File: config.mk
export PLATFORM = asap7
export DESIGN_NAME = alu_op_sequencer_flat
export DESIGN_NICKNAME = d
export VERILOG_FILES = /design/src/rtl/alu_op_sequencer_pkg.sv /design/src/rtl/alu_op_sequencer_if.sv /design/src/rtl/alu_op_sequencer_fifo.sv /design/src/rtl/alu_op_sequencer.sv /design/src/flat_wrapper.sv
export SDC_FILE = /design/constraint.sdc
export NUM_CORES = 1
export LEC_CHECK = 0
export ABC_AREA = 0
export BUFFER_PORTS_ARGS = -buffer_cell BUFx2_ASAP7_75t_R
export CAP_MARGIN = 10
export CORE_MARGIN = 0.5
export CORE_UTILIZATION = 30
export CORNER = TC
export DETAILED_ROUTE_END_ITERATION = 8
export SLEW_MARGIN = 15
export SYNTH_ARGS = -nofsm -noshare
export SYNTH_HDL_FRONTEND = slang
export SYNTH_SLANG_ARGS = --single-unit
export TNS_END_PERCENT = 20
File: constraint.sdc
# times in ps, capacitances in fF
create_clock -name clk -period 330 [get_ports clk]
set_input_delay 49.5 -clock clk [delete_from_list [all_inputs] [get_ports clk]]
set_output_delay 49.5 -clock clk [all_outputs]
set_load 2 [all_outputs]
File: src/rtl/alu_op_sequencer_pkg.sv
// Shared types and constants for the ALU command sequencer.
// The FIFO entry carries a use_acc flag only when ALU_SEQ_ACC_EN is defined.
package alu_seq_pkg;

  localparam int WIDTH = 5;

  localparam logic [1:0] OP_AND = 2'b00;
  localparam logic [1:0] OP_ADD = 2'b01;
  localparam logic [1:0] OP_OR  = 2'b10;
  localparam logic [1:0] OP_XOR = 2'b11;

  typedef enum logic [1:0] {
    IDLE  = 2'd0,
    ISSUE = 2'd1,
    HOLD  = 2'd2
  } state_e;

  typedef struct packed {
    logic [1:0]       op;
    logic [WIDTH-1:0] a;
    logic [WIDTH-1:0] b;
`ifdef ALU_SEQ_ACC_EN
    logic             use_acc;
`endif
  } fifo_entry_t;

endpackage

File: src/rtl/alu_op_sequencer_if.sv
// Command and result handshake bundle of the ALU sequencer.
// cmd_use_acc exists only when ALU_SEQ_ACC_EN is defined.
interface alu_op_sequencer_if;
  import alu_seq_pkg::*;

  logic             cmd_valid;
  logic             cmd_ready;
  logic [1:0]       cmd_op;
  logic [WIDTH-1:0] cmd_a;
  logic [WIDTH-1:0] cmd_b;
`ifdef ALU_SEQ_ACC_EN
  logic             cmd_use_acc;
`endif
  logic             res_valid;
  logic             res_ready;
  logic [WIDTH-1:0] res_data;
  logic [1:0]       res_op;

  modport master (
    output cmd_valid, cmd_op, cmd_a, cmd_b,
`ifdef ALU_SEQ_ACC_EN
    output cmd_use_acc,
`endif
    output res_ready,
    input  cmd_ready, res_valid, res_data, res_op
  );

  modport slave (
    input  cmd_valid, cmd_op, cmd_a, cmd_b,
`ifdef ALU_SEQ_ACC_EN
    input  cmd_use_acc,
`endif
    input  res_ready,
    output cmd_ready, res_valid, res_data, res_op
  );

endinterface

File: src/rtl/alu_op_sequencer_fifo.sv
// alu_cmd_fifo: synchronous power-of-two FIFO with wrap-bit pointers, no bypass.
module alu_cmd_fifo import alu_seq_pkg::*; #(
  parameter int DEPTH = 4
) (
  input  logic        clk,
  input  logic        reset,
  input  logic        push_i,
  input  fifo_entry_t entry_i,
  input  logic        pop_i,
  output fifo_entry_t head_o,
  output logic        full_o,
  output logic        empty_o
);

  localparam int AW = $clog2(DEPTH);
  localparam logic [AW:0] PTR_ONE = {{AW{1'b0}}, 1'b1};

  fifo_entry_t mem_q [DEPTH];
  logic [AW:0] wr_q, wr_d, rd_q, rd_d;
  logic        do_push_s, do_pop_s;

  // Equal index with differing wrap bits means the writer lapped the reader.
  assign empty_o = (wr_q == rd_q);
  assign full_o  = (wr_q[AW] != rd_q[AW]) && (wr_q[AW-1:0] == rd_q[AW-1:0]);
  assign head_o  = mem_q[rd_q[AW-1:0]];

  // Pointer advance, gated so overflow/underflow requests are ignored.
  always_comb begin
    do_push_s = push_i && !full_o;
    do_pop_s  = pop_i && !empty_o;
    wr_d      = do_push_s ? (wr_q + PTR_ONE) : wr_q;
    rd_d      = do_pop_s  ? (rd_q + PTR_ONE) : rd_q;
  end

  // Pointer registers.
  always_ff @(posedge clk) begin
    if (reset) begin
      wr_q <= {(AW+1){1'b0}};
      rd_q <= {(AW+1){1'b0}};
    end else begin
      wr_q <= wr_d;
      rd_q <= rd_d;
    end
  end

  // Storage write; contents need no reset since the pointers define validity.
  always_ff @(posedge clk) begin
    if (do_push_s) begin
      mem_q[wr_q[AW-1:0]] <= entry_i;
    end
  end

endmodule

File: src/rtl/alu_op_sequencer.sv
// alu_op_sequencer: queues ALU commands, issues them one at a time, registers results.
// Define ALU_SEQ_ACC_EN to add an accumulator usable as operand B.
module alu_op_sequencer import alu_seq_pkg::*; #(
  parameter int DEPTH = 4
) (
  input  logic              clk,
  input  logic              reset,
  alu_op_sequencer_if.slave bus,
  output logic [1:0]        alu_sel,
  output logic [WIDTH-1:0]  alu_a,
  output logic [WIDTH-1:0]  alu_b,
  input  logic [WIDTH-1:0]  alu_sum,
  output logic              busy
);

  state_e           state_q, state_d;
  logic             pop_s, push_s, full_s, empty_s;
  fifo_entry_t      push_entry_s, head_s;
  logic [1:0]       sel_q, sel_d;
  logic [WIDTH-1:0] a_q, a_d, b_q, b_d;
  logic             res_valid_q, res_valid_d;
  logic [WIDTH-1:0] res_data_q, res_data_d;
  logic [1:0]       res_op_q, res_op_d;
`ifdef ALU_SEQ_ACC_EN
  logic [WIDTH-1:0] acc_q, acc_d;
`endif

  // Command capture into the FIFO entry format.
  always_comb begin
    push_s          = bus.cmd_valid && !full_s;
    push_entry_s.op = bus.cmd_op;
    push_entry_s.a  = bus.cmd_a;
    push_entry_s.b  = bus.cmd_b;
`ifdef ALU_SEQ_ACC_EN
    push_entry_s.use_acc = bus.cmd_use_acc;
`endif
  end

  alu_cmd_fifo #(.DEPTH(DEPTH)) u_fifo (
    .clk     (clk),
    .reset   (reset),
    .push_i  (push_s),
    .entry_i (push_entry_s),
    .pop_i   (pop_s),
    .head_o  (head_s),
    .full_o  (full_s),
    .empty_o (empty_s)
  );

  // Issue FSM: next state, pop request and result capture.
  always_comb begin
    state_d     = state_q;
    pop_s       = 1'b0;
    res_valid_d = res_valid_q;
    res_data_d  = res_data_q;
    res_op_d    = res_op_q;
`ifdef ALU_SEQ_ACC_EN
    acc_d       = acc_q;
`endif
    case (state_q)
      IDLE: begin
        if (!empty_s) begin
          pop_s   = 1'b1;
          state_d = ISSUE;
        end else begin
          state_d = IDLE;
        end
      end
      ISSUE: begin
        res_valid_d = 1'b1;
        res_data_d  = alu_sum;
        res_op_d    = sel_q;
`ifdef ALU_SEQ_ACC_EN
        acc_d       = alu_sum;
`endif
        state_d     = HOLD;
      end
      HOLD: begin
        if (bus.res_ready) begin
          res_valid_d = 1'b0;
          if (!empty_s) begin
            pop_s   = 1'b1;
            state_d = ISSUE;
          end else begin
            state_d = IDLE;
          end
        end else begin
          state_d = HOLD;
        end
      end
      default: begin
        res_valid_d = 1'b0;
        state_d     = IDLE;
      end
    endcase
  end

  // Operand registers move only on a pop; the accumulator is current because issue is serial.
  always_comb begin
    sel_d = pop_s ? head_s.op : sel_q;
    a_d   = pop_s ? head_s.a  : a_q;
`ifdef ALU_SEQ_ACC_EN
    b_d   = pop_s ? (head_s.use_acc ? acc_q : head_s.b) : b_q;
`else
    b_d   = pop_s ? head_s.b : b_q;
`endif
  end

  // State and output registers.
  always_ff @(posedge clk) begin
    if (reset) begin
      state_q     <= IDLE;
      sel_q       <= 2'b00;
      a_q         <= {WIDTH{1'b0}};
      b_q         <= {WIDTH{1'b0}};
      res_valid_q <= 1'b0;
      res_data_q  <= {WIDTH{1'b0}};
      res_op_q    <= 2'b00;
`ifdef ALU_SEQ_ACC_EN
      acc_q       <= {WIDTH{1'b0}};
`endif
    end else begin
      state_q     <= state_d;
      sel_q       <= sel_d;
      a_q         <= a_d;
      b_q         <= b_d;
      res_valid_q <= res_valid_d;
      res_data_q  <= res_data_d;
      res_op_q    <= res_op_d;
`ifdef ALU_SEQ_ACC_EN
      acc_q       <= acc_d;
`endif
    end
  end

  assign alu_sel       = sel_q;
  assign alu_a         = a_q;
  assign alu_b         = b_q;
  assign bus.res_valid = res_valid_q;
  assign bus.res_data  = res_data_q;
  assign bus.res_op    = res_op_q;
  assign bus.cmd_ready = !full_s;
  assign busy          = (state_q != IDLE) || !empty_s;

endmodule

File: src/flat_wrapper.sv
// flat-port wrapper written by rule: the top's interface ports become plain ports
module alu_op_sequencer_flat import alu_seq_pkg::*;
#(
  parameter int DEPTH = 4
)
  (clk, reset, alu_sel, alu_a, alu_b, alu_sum, busy, bus_cmd_valid, bus_cmd_op, bus_cmd_a, bus_cmd_b, bus_res_ready, bus_cmd_ready, bus_res_valid, bus_res_data, bus_res_op);
  alu_op_sequencer_if bus_i ();
  input  logic clk;
  input  logic reset;
  output logic [1:0] alu_sel;
  output logic [WIDTH-1:0] alu_a;
  output logic [WIDTH-1:0] alu_b;
  input  logic [WIDTH-1:0] alu_sum;
  output logic busy;
  input wire logic [$bits(bus_i.cmd_valid)-1:0] bus_cmd_valid;
  input wire logic [$bits(bus_i.cmd_op)-1:0] bus_cmd_op;
  input wire logic [$bits(bus_i.cmd_a)-1:0] bus_cmd_a;
  input wire logic [$bits(bus_i.cmd_b)-1:0] bus_cmd_b;
  input wire logic [$bits(bus_i.res_ready)-1:0] bus_res_ready;
  output wire logic [$bits(bus_i.cmd_ready)-1:0] bus_cmd_ready;
  output wire logic [$bits(bus_i.res_valid)-1:0] bus_res_valid;
  output wire logic [$bits(bus_i.res_data)-1:0] bus_res_data;
  output wire logic [$bits(bus_i.res_op)-1:0] bus_res_op;
  assign bus_i.cmd_valid = bus_cmd_valid;
  assign bus_i.cmd_op = bus_cmd_op;
  assign bus_i.cmd_a = bus_cmd_a;
  assign bus_i.cmd_b = bus_cmd_b;
  assign bus_i.res_ready = bus_res_ready;
  assign bus_cmd_ready = bus_i.cmd_ready;
  assign bus_res_valid = bus_i.res_valid;
  assign bus_res_data = bus_i.res_data;
  assign bus_res_op = bus_i.res_op;
  alu_op_sequencer #(.DEPTH(DEPTH)) u_core (.clk(clk), .reset(reset), .bus(bus_i), .alu_sel(alu_sel), .alu_a(alu_a), .alu_b(alu_b), .alu_sum(alu_sum), .busy(busy));
endmodule
# [Word level (Yosys, flattened, before mapping)]
# Memory sizes are Yosys's and may differ from the RTL's. A register that Yosys moved wholly into a read port is not among the register bits.
# Index checks and enable logic that the tools add are counted.
[op_classes] n_shift=0 eq_ne=6 n_reduce_logical=10 n_mul=0 bitwise_logic=1 n_div=0 n_lt_le_gt_ge=0 n_addsub=2 n_mux=10
[op_table] cell="adder 3 x 1 -> 3 bit, second input constant" n=2
[op_table] cell="2-to-1 mux 1 bit" n=6
[op_table] cell="case mux 2 bit (3 select lines)" n=1
[op_table] cell="logical AND 1 bit" n=4
[op_table] cell="== test 3 bit" n=1
[op_table] cell="case mux 1 bit (3 select lines)" n=1
[op_table] cell="== test 2 x 1 -> 1 bit, second input constant" n=1
[op_table] cell="== test 2 bit" n=1
[op_table] cell="== test 2 bit, second input constant" n=1
[op_table] cell="logical NOT 1 bit" n=2
[op_table] cell="logical NOT 2 bit" n=1
[op_table] cell="2-to-1 mux 2 bit" n=1
[op_table] cell="inequality test 2 bit, second input constant" n=1
[op_table] cell="case mux 1 bit (2 select lines)" n=1
[op_table] cell="AND reduction 2 bit" n=1
[op_table] cell="nonzero test 2 bit" n=1
[op_table] cell="logical OR 1 bit" n=1
[op_table] cell="inequality test 1 bit" n=1
[op_table] cell="NOT 1 bit" n=1
[word_totals] rom_bits=0 mem_bits_rw=48 memories=1 out_inout_bits=22 wordCells=36 in_bits=21 latch_bits=0 register_bits=16
[mem_list] memory="u_core.u_fifo.mem_q" words=4 width=12 read_ports=1 rd_clocked_by_memory_dff=1 write_ports=1 line="alu_op_sequencer_fifo.sv:18" text="fifo_entry_t mem_q [DEPTH];"

# [Logic depth before layout (Yosys ltp)]
# Gate-level depths: netlist of the first run.
[logic_depth] depth_word=7 mapped_depth=7 ltp_nobuf=4

# [Cells and area by module]
# A second synthesis of the first run with hierarchy kept.
[hier_totals] hier_cells=418 hier_area_um2=53.654
[modules_own_cells] mod="alu_cmd_fifo" instances=1 cells_each=312 seq_area_each_um2=16.330 area_each_um2=40.168
[modules_own_cells] mod="alu_op_sequencer" instances=1 cells_each=106 seq_area_each_um2=6.415 area_each_um2=13.486

# [Worst setup path before layout of the first run]
# Ideal clock, no wire load.
[synth_timing] kind="register to register" from="register u_core.u_fifo.rd_q[2]" to="memory u_core.u_fifo.mem_q[1][0] in the netlist's numbering" path_slack_ps=84.8 path_stages_with_launch=7 t_required_ps=312.8 period_less_slack_ps=245.2 setup_ps=17.2 arrival_time_ps=228.0 path_buffers=2 cell_sequence="DFFHQNx1 XNOR2x2 OA31x2 BUFx6f NAND2x2 BUFx3 AO21x2"
[synth_between] elab_chain_cells=7
[synth_lines] item="start, declared" line="alu_op_sequencer_fifo.sv:19" text="logic [AW:0] wr_q, wr_d, rd_q, rd_d;"
[synth_lines] item="start signal, assigned" line="alu_op_sequencer_fifo.sv:39" text="rd_q <= {(AW+1){1'b0}};"
[synth_lines] item="start signal, assigned" line="alu_op_sequencer_fifo.sv:42" text="rd_q <= rd_d;"
[synth_lines] item="inequality test 1 bit *" line="alu_op_sequencer_fifo.sv:24" text="assign full_o = (wr_q[AW] != rd_q[AW]) && (wr_q[AW-1:0] == rd_q[AW-1:0]);"
[synth_lines] item="logical AND 1 bit *" line="alu_op_sequencer_fifo.sv:24"
[synth_lines] item="logical NOT 1 bit *" line="alu_op_sequencer_fifo.sv:29, alu_op_sequencer.sv:30"
[synth_lines] item="logical AND 1 bit" line="alu_op_sequencer.sv:30" text="push_s = bus.cmd_valid && !full_s;"
[synth_lines] item="logical AND 1 bit *" line="alu_op_sequencer_fifo.sv:29" text="do_push_s = push_i && !full_o;"
[synth_lines] item="2-to-1 mux 1 bit *" line="alu_op_sequencer_fifo.sv:48" text="if (do_push_s) begin"
[synth_lines] item="2-to-1 mux 1 bit (implied by the code) *" line="alu_op_sequencer_fifo.sv:49" text="mem_q[wr_q[AW-1:0]] <= entry_i;"
[synth_lines] item="end, declared" line="alu_op_sequencer_fifo.sv:18"
# Every way passes the cells marked *; elsewhere a longest branch is shown, timed or not.

# [Final worst setup path of the first run]
[layout_timing] from="register u_core.u_fifo.rd_q[0]" to="output busy"
[layout_between] elab_chain_cells=3
[layout_lines] item="== test 3 bit" line="alu_op_sequencer_fifo.sv:23" text="assign empty_o = (wr_q == rd_q);"
[layout_lines] item="logical NOT 1 bit"
[layout_lines] item="logical OR 1 bit" line="alu_op_sequencer.sv:143" text="assign busy = (state_q != IDLE) || !empty_s;"
[layout_lines] item="end, declared" line="flat_wrapper.sv:14" text="output logic busy;"
# No other way between the ends.

==> impl_metrics.ini, run 1 <==
[outcome]
outcome = finished clean

[drt]
vias = 3330
postRouteAntennaNets = 0
totalWireLength_microns = 932
wl_per_cell_microns = 1.785
dr_wl_m3_microns = 410
wl_m2_microns = 421
drt_pass1_iterations = 3
post-route-drc-count = 0
dr_wl_m4_microns = 78
drt_iter0_markers = 80
viasPerCell = 6.379

[sta]
holdWs_ps = 12.43
setup-violations-final = 0
relSlewSlack = 0.5264
min_period_ps = 315.8
min_period_over_period = 0.9569
fin_skew_ps = 3.851
max_freq_ghz = 3.167
drv_slew = 0
rsz0062_at_grt = no
worst_pin_slew_ps = 151.5
hold_viol = 0
finalSetupTns_ps = 0

[floorplanning]
core_sq_um = 162.4
rows = 47
dieHeight_microns = 13.89
num_io_pins = 43
dieArea_sq_um = 192.9
die_width_microns = 13.89
start_util = 0.3069

[finish]
drive_gt1_frac = 0.3458
antennaDiodeCount = 0
final_util = 0.3428
instances_no_fill = 522
syn_to_final_growth_pct = 11.67
n_fill_cell = 778
nets = 445
ff_latch_area_sq_um = 22.19
multi_input_area_sq_um = 22.44

[clock_network]
cts_num_sinks = 76
cts_tree = built
cts_root_buffer = BUFx4
clk_pin_slew_ps = 23
clockBufferDepth = 2
cts_buffers = 9
clkLatencyLatePin_ps = 63
h-tree-depth = 3

[setup_path]
path_cells = XNOR2x1 -> AND5x1 -> INVx1 -> BUFx2
crit_required_ps = 281
crit_type = reg2out
reg2regPathDepth = 4
critPathArrivalTime_ps = 266
cp_max_fo = 8
crit_path_top_delay_cell = DFFHQNx1
worstSetupEndpointType = output pin
worstSetupStartpointType = flip-flop
slowest_delay_ps = 83

[placed_design]
dp_hpwl_microns = 633.4
dpl.cell_count = 506
portBuffers = 42
gp_congestion = 0.5137

[worst_hold_path]
hold_class = in2reg
hold_depth = 2

[logic_synthesis]
synth_nets = 411
postSynthAreaPerCell_sq_um = 0.1278
ys_seq_area_frac = 0.4446
yosys.area.top_type = DFFHQNx1
synthCells = 390
netlist-cell-type-count = 27
synth-seq-cells = 76
netlist.area_leader.share = 0.4446
synth.area.top_cells = DFFHQNx1 44%, OA211x2 11%, AND3x1 6.8%
synth_area_sq_um = 49.85
ys_warn_count = 1

[grt]
grt_pass1_wl_microns = 1462
overflow = 0
grt_pass1_vias = 2921
grt_max_degree = 35
grt_usage = 0.06082

[run]
max-cap-violations = 0

[pwr]
total_power_w = 0.001144
peakVddDrop_v = 0.004049
p_leak_nw = 46.24
p_per_area_nw_per_um2 = 20550
==> per-layer routing <==
| layer | up-vias | global-route usage | part of all wire |
|---|---|---|---|
| M1 | 1360 | - | - |
| M2 | 1791 | 0.1493 | 0.45 |
| M3 | 154 | 0.1084 | 0.44 |
| M4 | 25 | 0.01993 | 0.084 |
| M5 | 0 | 0.02183 | 0.024 |
| M6 | 0 | 0 | 0 |
| M7 | - | 0 | 0 |
==> layout make-up <==
cell class | count | share of cell area
Sequential cell | 76 | 0.3986
Clock buffer | 15 | 0.03064
Tap cell | 94 | 0.04924
Timing Repair Buffer | 50 | 0.06731
Multi-Input combinational cell | 222 | 0.4031
Inverter | 65 | 0.05107
==> synthesized netlist by cell type <==
master	n
DFFHQNx1	76
BUFx3	5
AOI21x1	1
NAND3x1	1
AND4x1	1
OA211x2	46
OR2x2	1
XNOR2x1	2
OAI21x1	3
OA31x2	1
BUFx6f	5
AO21x2	10
XOR2x2	1
XOR2x1	2
AO21x1	36
AND2x2	4
AND5x1	1
INVx1	65
BUFx2	17
AO31x2	2
AND3x1	39
XNOR2x2	3
NAND2x2	1
NOR2x1	2
OA21x2	12
OR3x1	14
NAND2x1	39
==> metrics by stage <==
step	cell area, sq um	worst slack, ps
finish	55.67	14.23
detailed placement	53.87	31.26
global route	55.67	3.457
CTS	55.65	9.511
floorplan	49.85	84.80
global placement	53.87	35.16
==> cell usage in the layout, fill, tap and decap left out <==
cell type   n
DFFHQNx1   74
INVx1      65
OA211x2    46
BUFx2      45
AND3x1     39
NAND2x1    39
AO21x1     36
OR3x1      14
OA21x2     12
AO21x2     10
BUFx4       9
BUFx3       7
AND2x2      4
XNOR2x2     3
OAI21x1     3
XNOR2x1     2
XOR2x1      2
NOR2x1      2
AO31x2      2
BUFx4f      2
BUFx10      2
DFFHQNx2    2
XOR2x2      1
AND5x1      1
OA31x2      1
NAND2x2     1
OR2x2       1
NAND3x1     1
AND4x1      1
AOI21x1     1
==> registers in the layout, summed over array words and instances, names as in the netlist <==
signal                count
u_core.alu_sel            2
u_core.u_fifo.mem_q      48
u_core.u_fifo.wr_q        3
u_core.bus.res_valid      1
u_core.alu_b              5
u_core.u_fifo.rd_q        3
u_core.alu_a              5
u_core.bus.res_op         2
u_core.bus.res_data       5
u_core.state_q            2
==> logic make-up after synthesis <==
kind of cell | synth area share
AO/OA/AOI/OAI | 0.2390
buffers and inverters | 0.1053
flip-flops | 0.4446
XOR/XNOR | 0.02691
AND/OR/NAND/NOR | 0.1843
==> path summary, 6_finish.rpt <==
path | endpoint | slack (ps) | from
hold reg to reg | u_core.u_fifo.mem_q[3][6]$_DFFE_PP_ | 65 | u_core.u_fifo.mem_q[3][6]$_DFFE_PP_
setup / recovery | busy | 14 | u_core.u_fifo.rd_q[0]$_SDFFE_PP0P_
setup reg to reg | u_core.state_q[0]$_SDFF_PP0_ | 28 | u_core.u_fifo.rd_q[0]$_SDFFE_PP0P_
hold / removal | u_core.u_fifo.mem_q[0][10]$_DFFE_PP_ | 12 | bus_cmd_op[0]
==> report_power, final <==
group | total (W) | leakage [nW] | internal (W) | switching, W
logic | 0.000454 | 26.8 | 0.000232 | 0.000222
registers | 0.000510 | 17.4 | 0.000460 | 0.0000498
clock network | 0.000180 | 2.10 | 0.0000911 | 0.0000890
==> critical path: cells and delay by family, from the launching register on <==
family | cells | cell delay [ps]
DFF | 1 | 83
and+or+nand+nor | 1 | 46
xor gates and xnor gates | 1 | 42
buffers and inverters | 2 | 31
==> repair_timing <==
| action | in CTS | in global routing |
|---|---|---|
| gates resized for setup | 0 | 1 |
| hold buffers | 1 | 0 |
| setup buffers | 0 | 0 |
| hold endpoints to repair | 1 | 0 |
| endpoints found under the setup margin | 0 | 1 |
Power figures use the tool's default switching activity.
==> inputs of run 2 (changes only) <==
SYNTH_HIERARCHICAL = 1   (was default)
SYNTH_MINIMUM_KEEP_SIZE = 0   (was default)
clock period = 285 ps   (was 330 ps; I/O delays follow)
==> impl_metrics.ini, run 2 <==
[outcome]
outcome = finished with violations
violations = negative setup slack

[floorplanning]
dieHeight_microns = 14.37
num_io_pins = 43
die_width_microns = 14.37
dieArea_sq_um = 206.6
rows = 49
core_sq_um = 175.7
start_util = 0.3053

[finish]
antennaDiodeCount = 0
final_util = 0.3597
final_cell_area_sq_um = 63.22
final_cell_mix = 76 x DFFHQNx1, 69 x INVx1, 43 x BUFx2, 36 x OA21x2, 36 x NAND2x1
drive_gt1_frac = 0.4376
nets = 505
largest_reg_flops = 48
final_common_cell = DFFHQNx1
syn_to_final_growth_pct = 17.83

[setup_path]
worstSetupEndpointType = output pin
crit_required_ps = 242
critPathArrivalTime_ps = 271
worstSetupStartpointType = flip-flop
slowest_delay_ps = 60
crit_type = reg2out
crit_path_frequent_cell = BUFx3
path_cells = BUFx3 -> XNOR2x1 -> AND3x4 -> BUFx6f -> AND3x1 -> INVx1 -> BUFx3
path_delay_family = buffers and inverters
cp_max_fo = 2
crit_buf_inv = 4
crit_path_top_delay_cell = DFFHQNx1

[clock_network]
cts_buffers = 9
h-tree-depth = 3
cts_tree = built
clk_pin_slew_ps = 26
clkLatencyLatePin_ps = 65
clockBufferDepth = 2
cts_root_buffer = BUFx4
cts_num_sinks = 78

[sta]
relSlewSlack = 0.6475
rsz0062_at_grt = yes
fin_skew_ps = 4.369
drv_slew = 0
finalSetupTns_ps = -525.0
max_freq_ghz = 3.185
min_period_ps = 314.0
holdWs_ps = 4.215
hold_viol = 0
worst_slack_ps = -28.99
worst_pin_slew_ps = 112.8
setup-violations-final = 50
min_period_over_period = 1.102

[logic_synthesis]
synthCells = 418
async_flop_share = 0
ys.flop_type = DFFHQNx1
yosys.area.top_type = DFFHQNx1
netlist-cell-type-count = 33
ys_warn_count = 34
netlist.area_leader.share = 0.4239
synth_nets = 439
synthMostInstantiatedCell = DFFHQNx1
synth_area_sq_um = 53.65
synth.area.top_cells = DFFHQNx1 42%, OA211x2 7.2%, OA21x2 6.8%
synth_top_cells_by_count = 78 x DFFHQNx1, 72 x INVx1, 36 x NAND2x1, 36 x OA21x2, 33 x OA211x2
synth-seq-cells = 78
postSynthAreaPerCell_sq_um = 0.1284
ys_seq_area_frac = 0.4239

[grt]
grt_pass1_wl_microns = 1706
grt_max_degree = 31
grt_pass1_vias = 3597
overflow = 0
grt_usage = 0.06442

[drt]
post-route-drc-count = 0
drt_iter0_markers = 95
drt_pass1_iterations = 4
viasPerCell = 6.538
vias = 3838
postRouteAntennaNets = 0
totalWireLength_microns = 1068
wl_per_cell_microns = 1.819

[pwr]
p_per_area_nw_per_um2 = 23010
peakVddDrop_v = 0.005419
total_power_w = 0.001455
p_leak_nw = 56.03

[placed_design]
placed_area_sq_um = 60.07
gp_congestion = 0.5186
dp_hpwl_microns = 750.4
portBuffers = 42

[run]
max-cap-violations = 0

[worst_hold_path]
hold_class = in2reg
## run 2: through the flow
stage          cells  worst slack, ps
2_1_floorplan    418           -28.84
3_3_place_gp     560            2.630
3_5_place_dp     560           0.5418
4_1_cts          582           -29.79
5_1_grt          587           -36.58
6_report         587           -28.99
## run 2: routing by layer
layer | vias up | track usage | wire length (microns)
M5 | 0 | 0.01685 | 22
M4 | 27 | 0.02078 | 73
M7 | - | 0 | 0
M2 | 2094 | 0.1516 | 460
M1 | 1552 | - | -
M3 | 165 | 0.1249 | 511
M6 | 0 | 0 | 0
## run 2: worst paths after layout
path	start	end	slack, ps	depth (start not counted)
max	u_core/u_fifo/wr_q[2]$_SDFFE_PP0P_	busy	-29	7
min	bus_cmd_b[1]	u_core/u_fifo/mem_q[0][1]$_DFFE_PP_	4	2
max reg2reg	u_core/u_fifo/wr_q[2]$_SDFFE_PP0P_	u_core/u_fifo/rd_q[0]$_SDFFE_PP0P_	-28	10
min reg2reg	u_core/u_fifo/mem_q[2][2]$_DFFE_PP_	u_core/u_fifo/mem_q[2][2]$_DFFE_PP_	55	1
## run 2: cells by family (layout without fill, tap and decap cells)
kind of cell / count (synthesis) / count (layout) / share of synthesized area
DFF: 78 / 78 / 0.4239
xor gates and xnor gates: 8 / 8 / 0.02527
buffers and inverters: 102 / 173 / 0.1103
AOI/OAI and AO/OA: 117 / 117 / 0.2361
and+or+nand+nor: 113 / 113 / 0.2043
## run 2: area by class of cell
type                    instances  area [sq um]
well taps                      98         2.858
fillers                       834         112.5
clock inverters                 5        0.4811
clock buffers                  11         1.327
flip-flops and latches         78         22.77
multi-input cells             238         25.17
inverters                      72         3.193
repair buffers                 85         7.421
## run 2: report_power, final
group | internal, W | switching [W]
Sequential | 0.000543 | 0.0000556
Combinational | 0.000348 | 0.000289
Clock | 0.0000962 | 0.000123
Total | 0.000987 | 0.000467
## run 2: repair_timing
action | 4_1_cts | 5_1_grt
pin swaps | 27 | 16
setup endpoints to repair | 2 | 57
resized for setup | 6 | 8
hold buffers | 1 | 2
cloned | 0 | 1
setup buffers | 5 | 2
hold endpoints to repair | 1 | 2
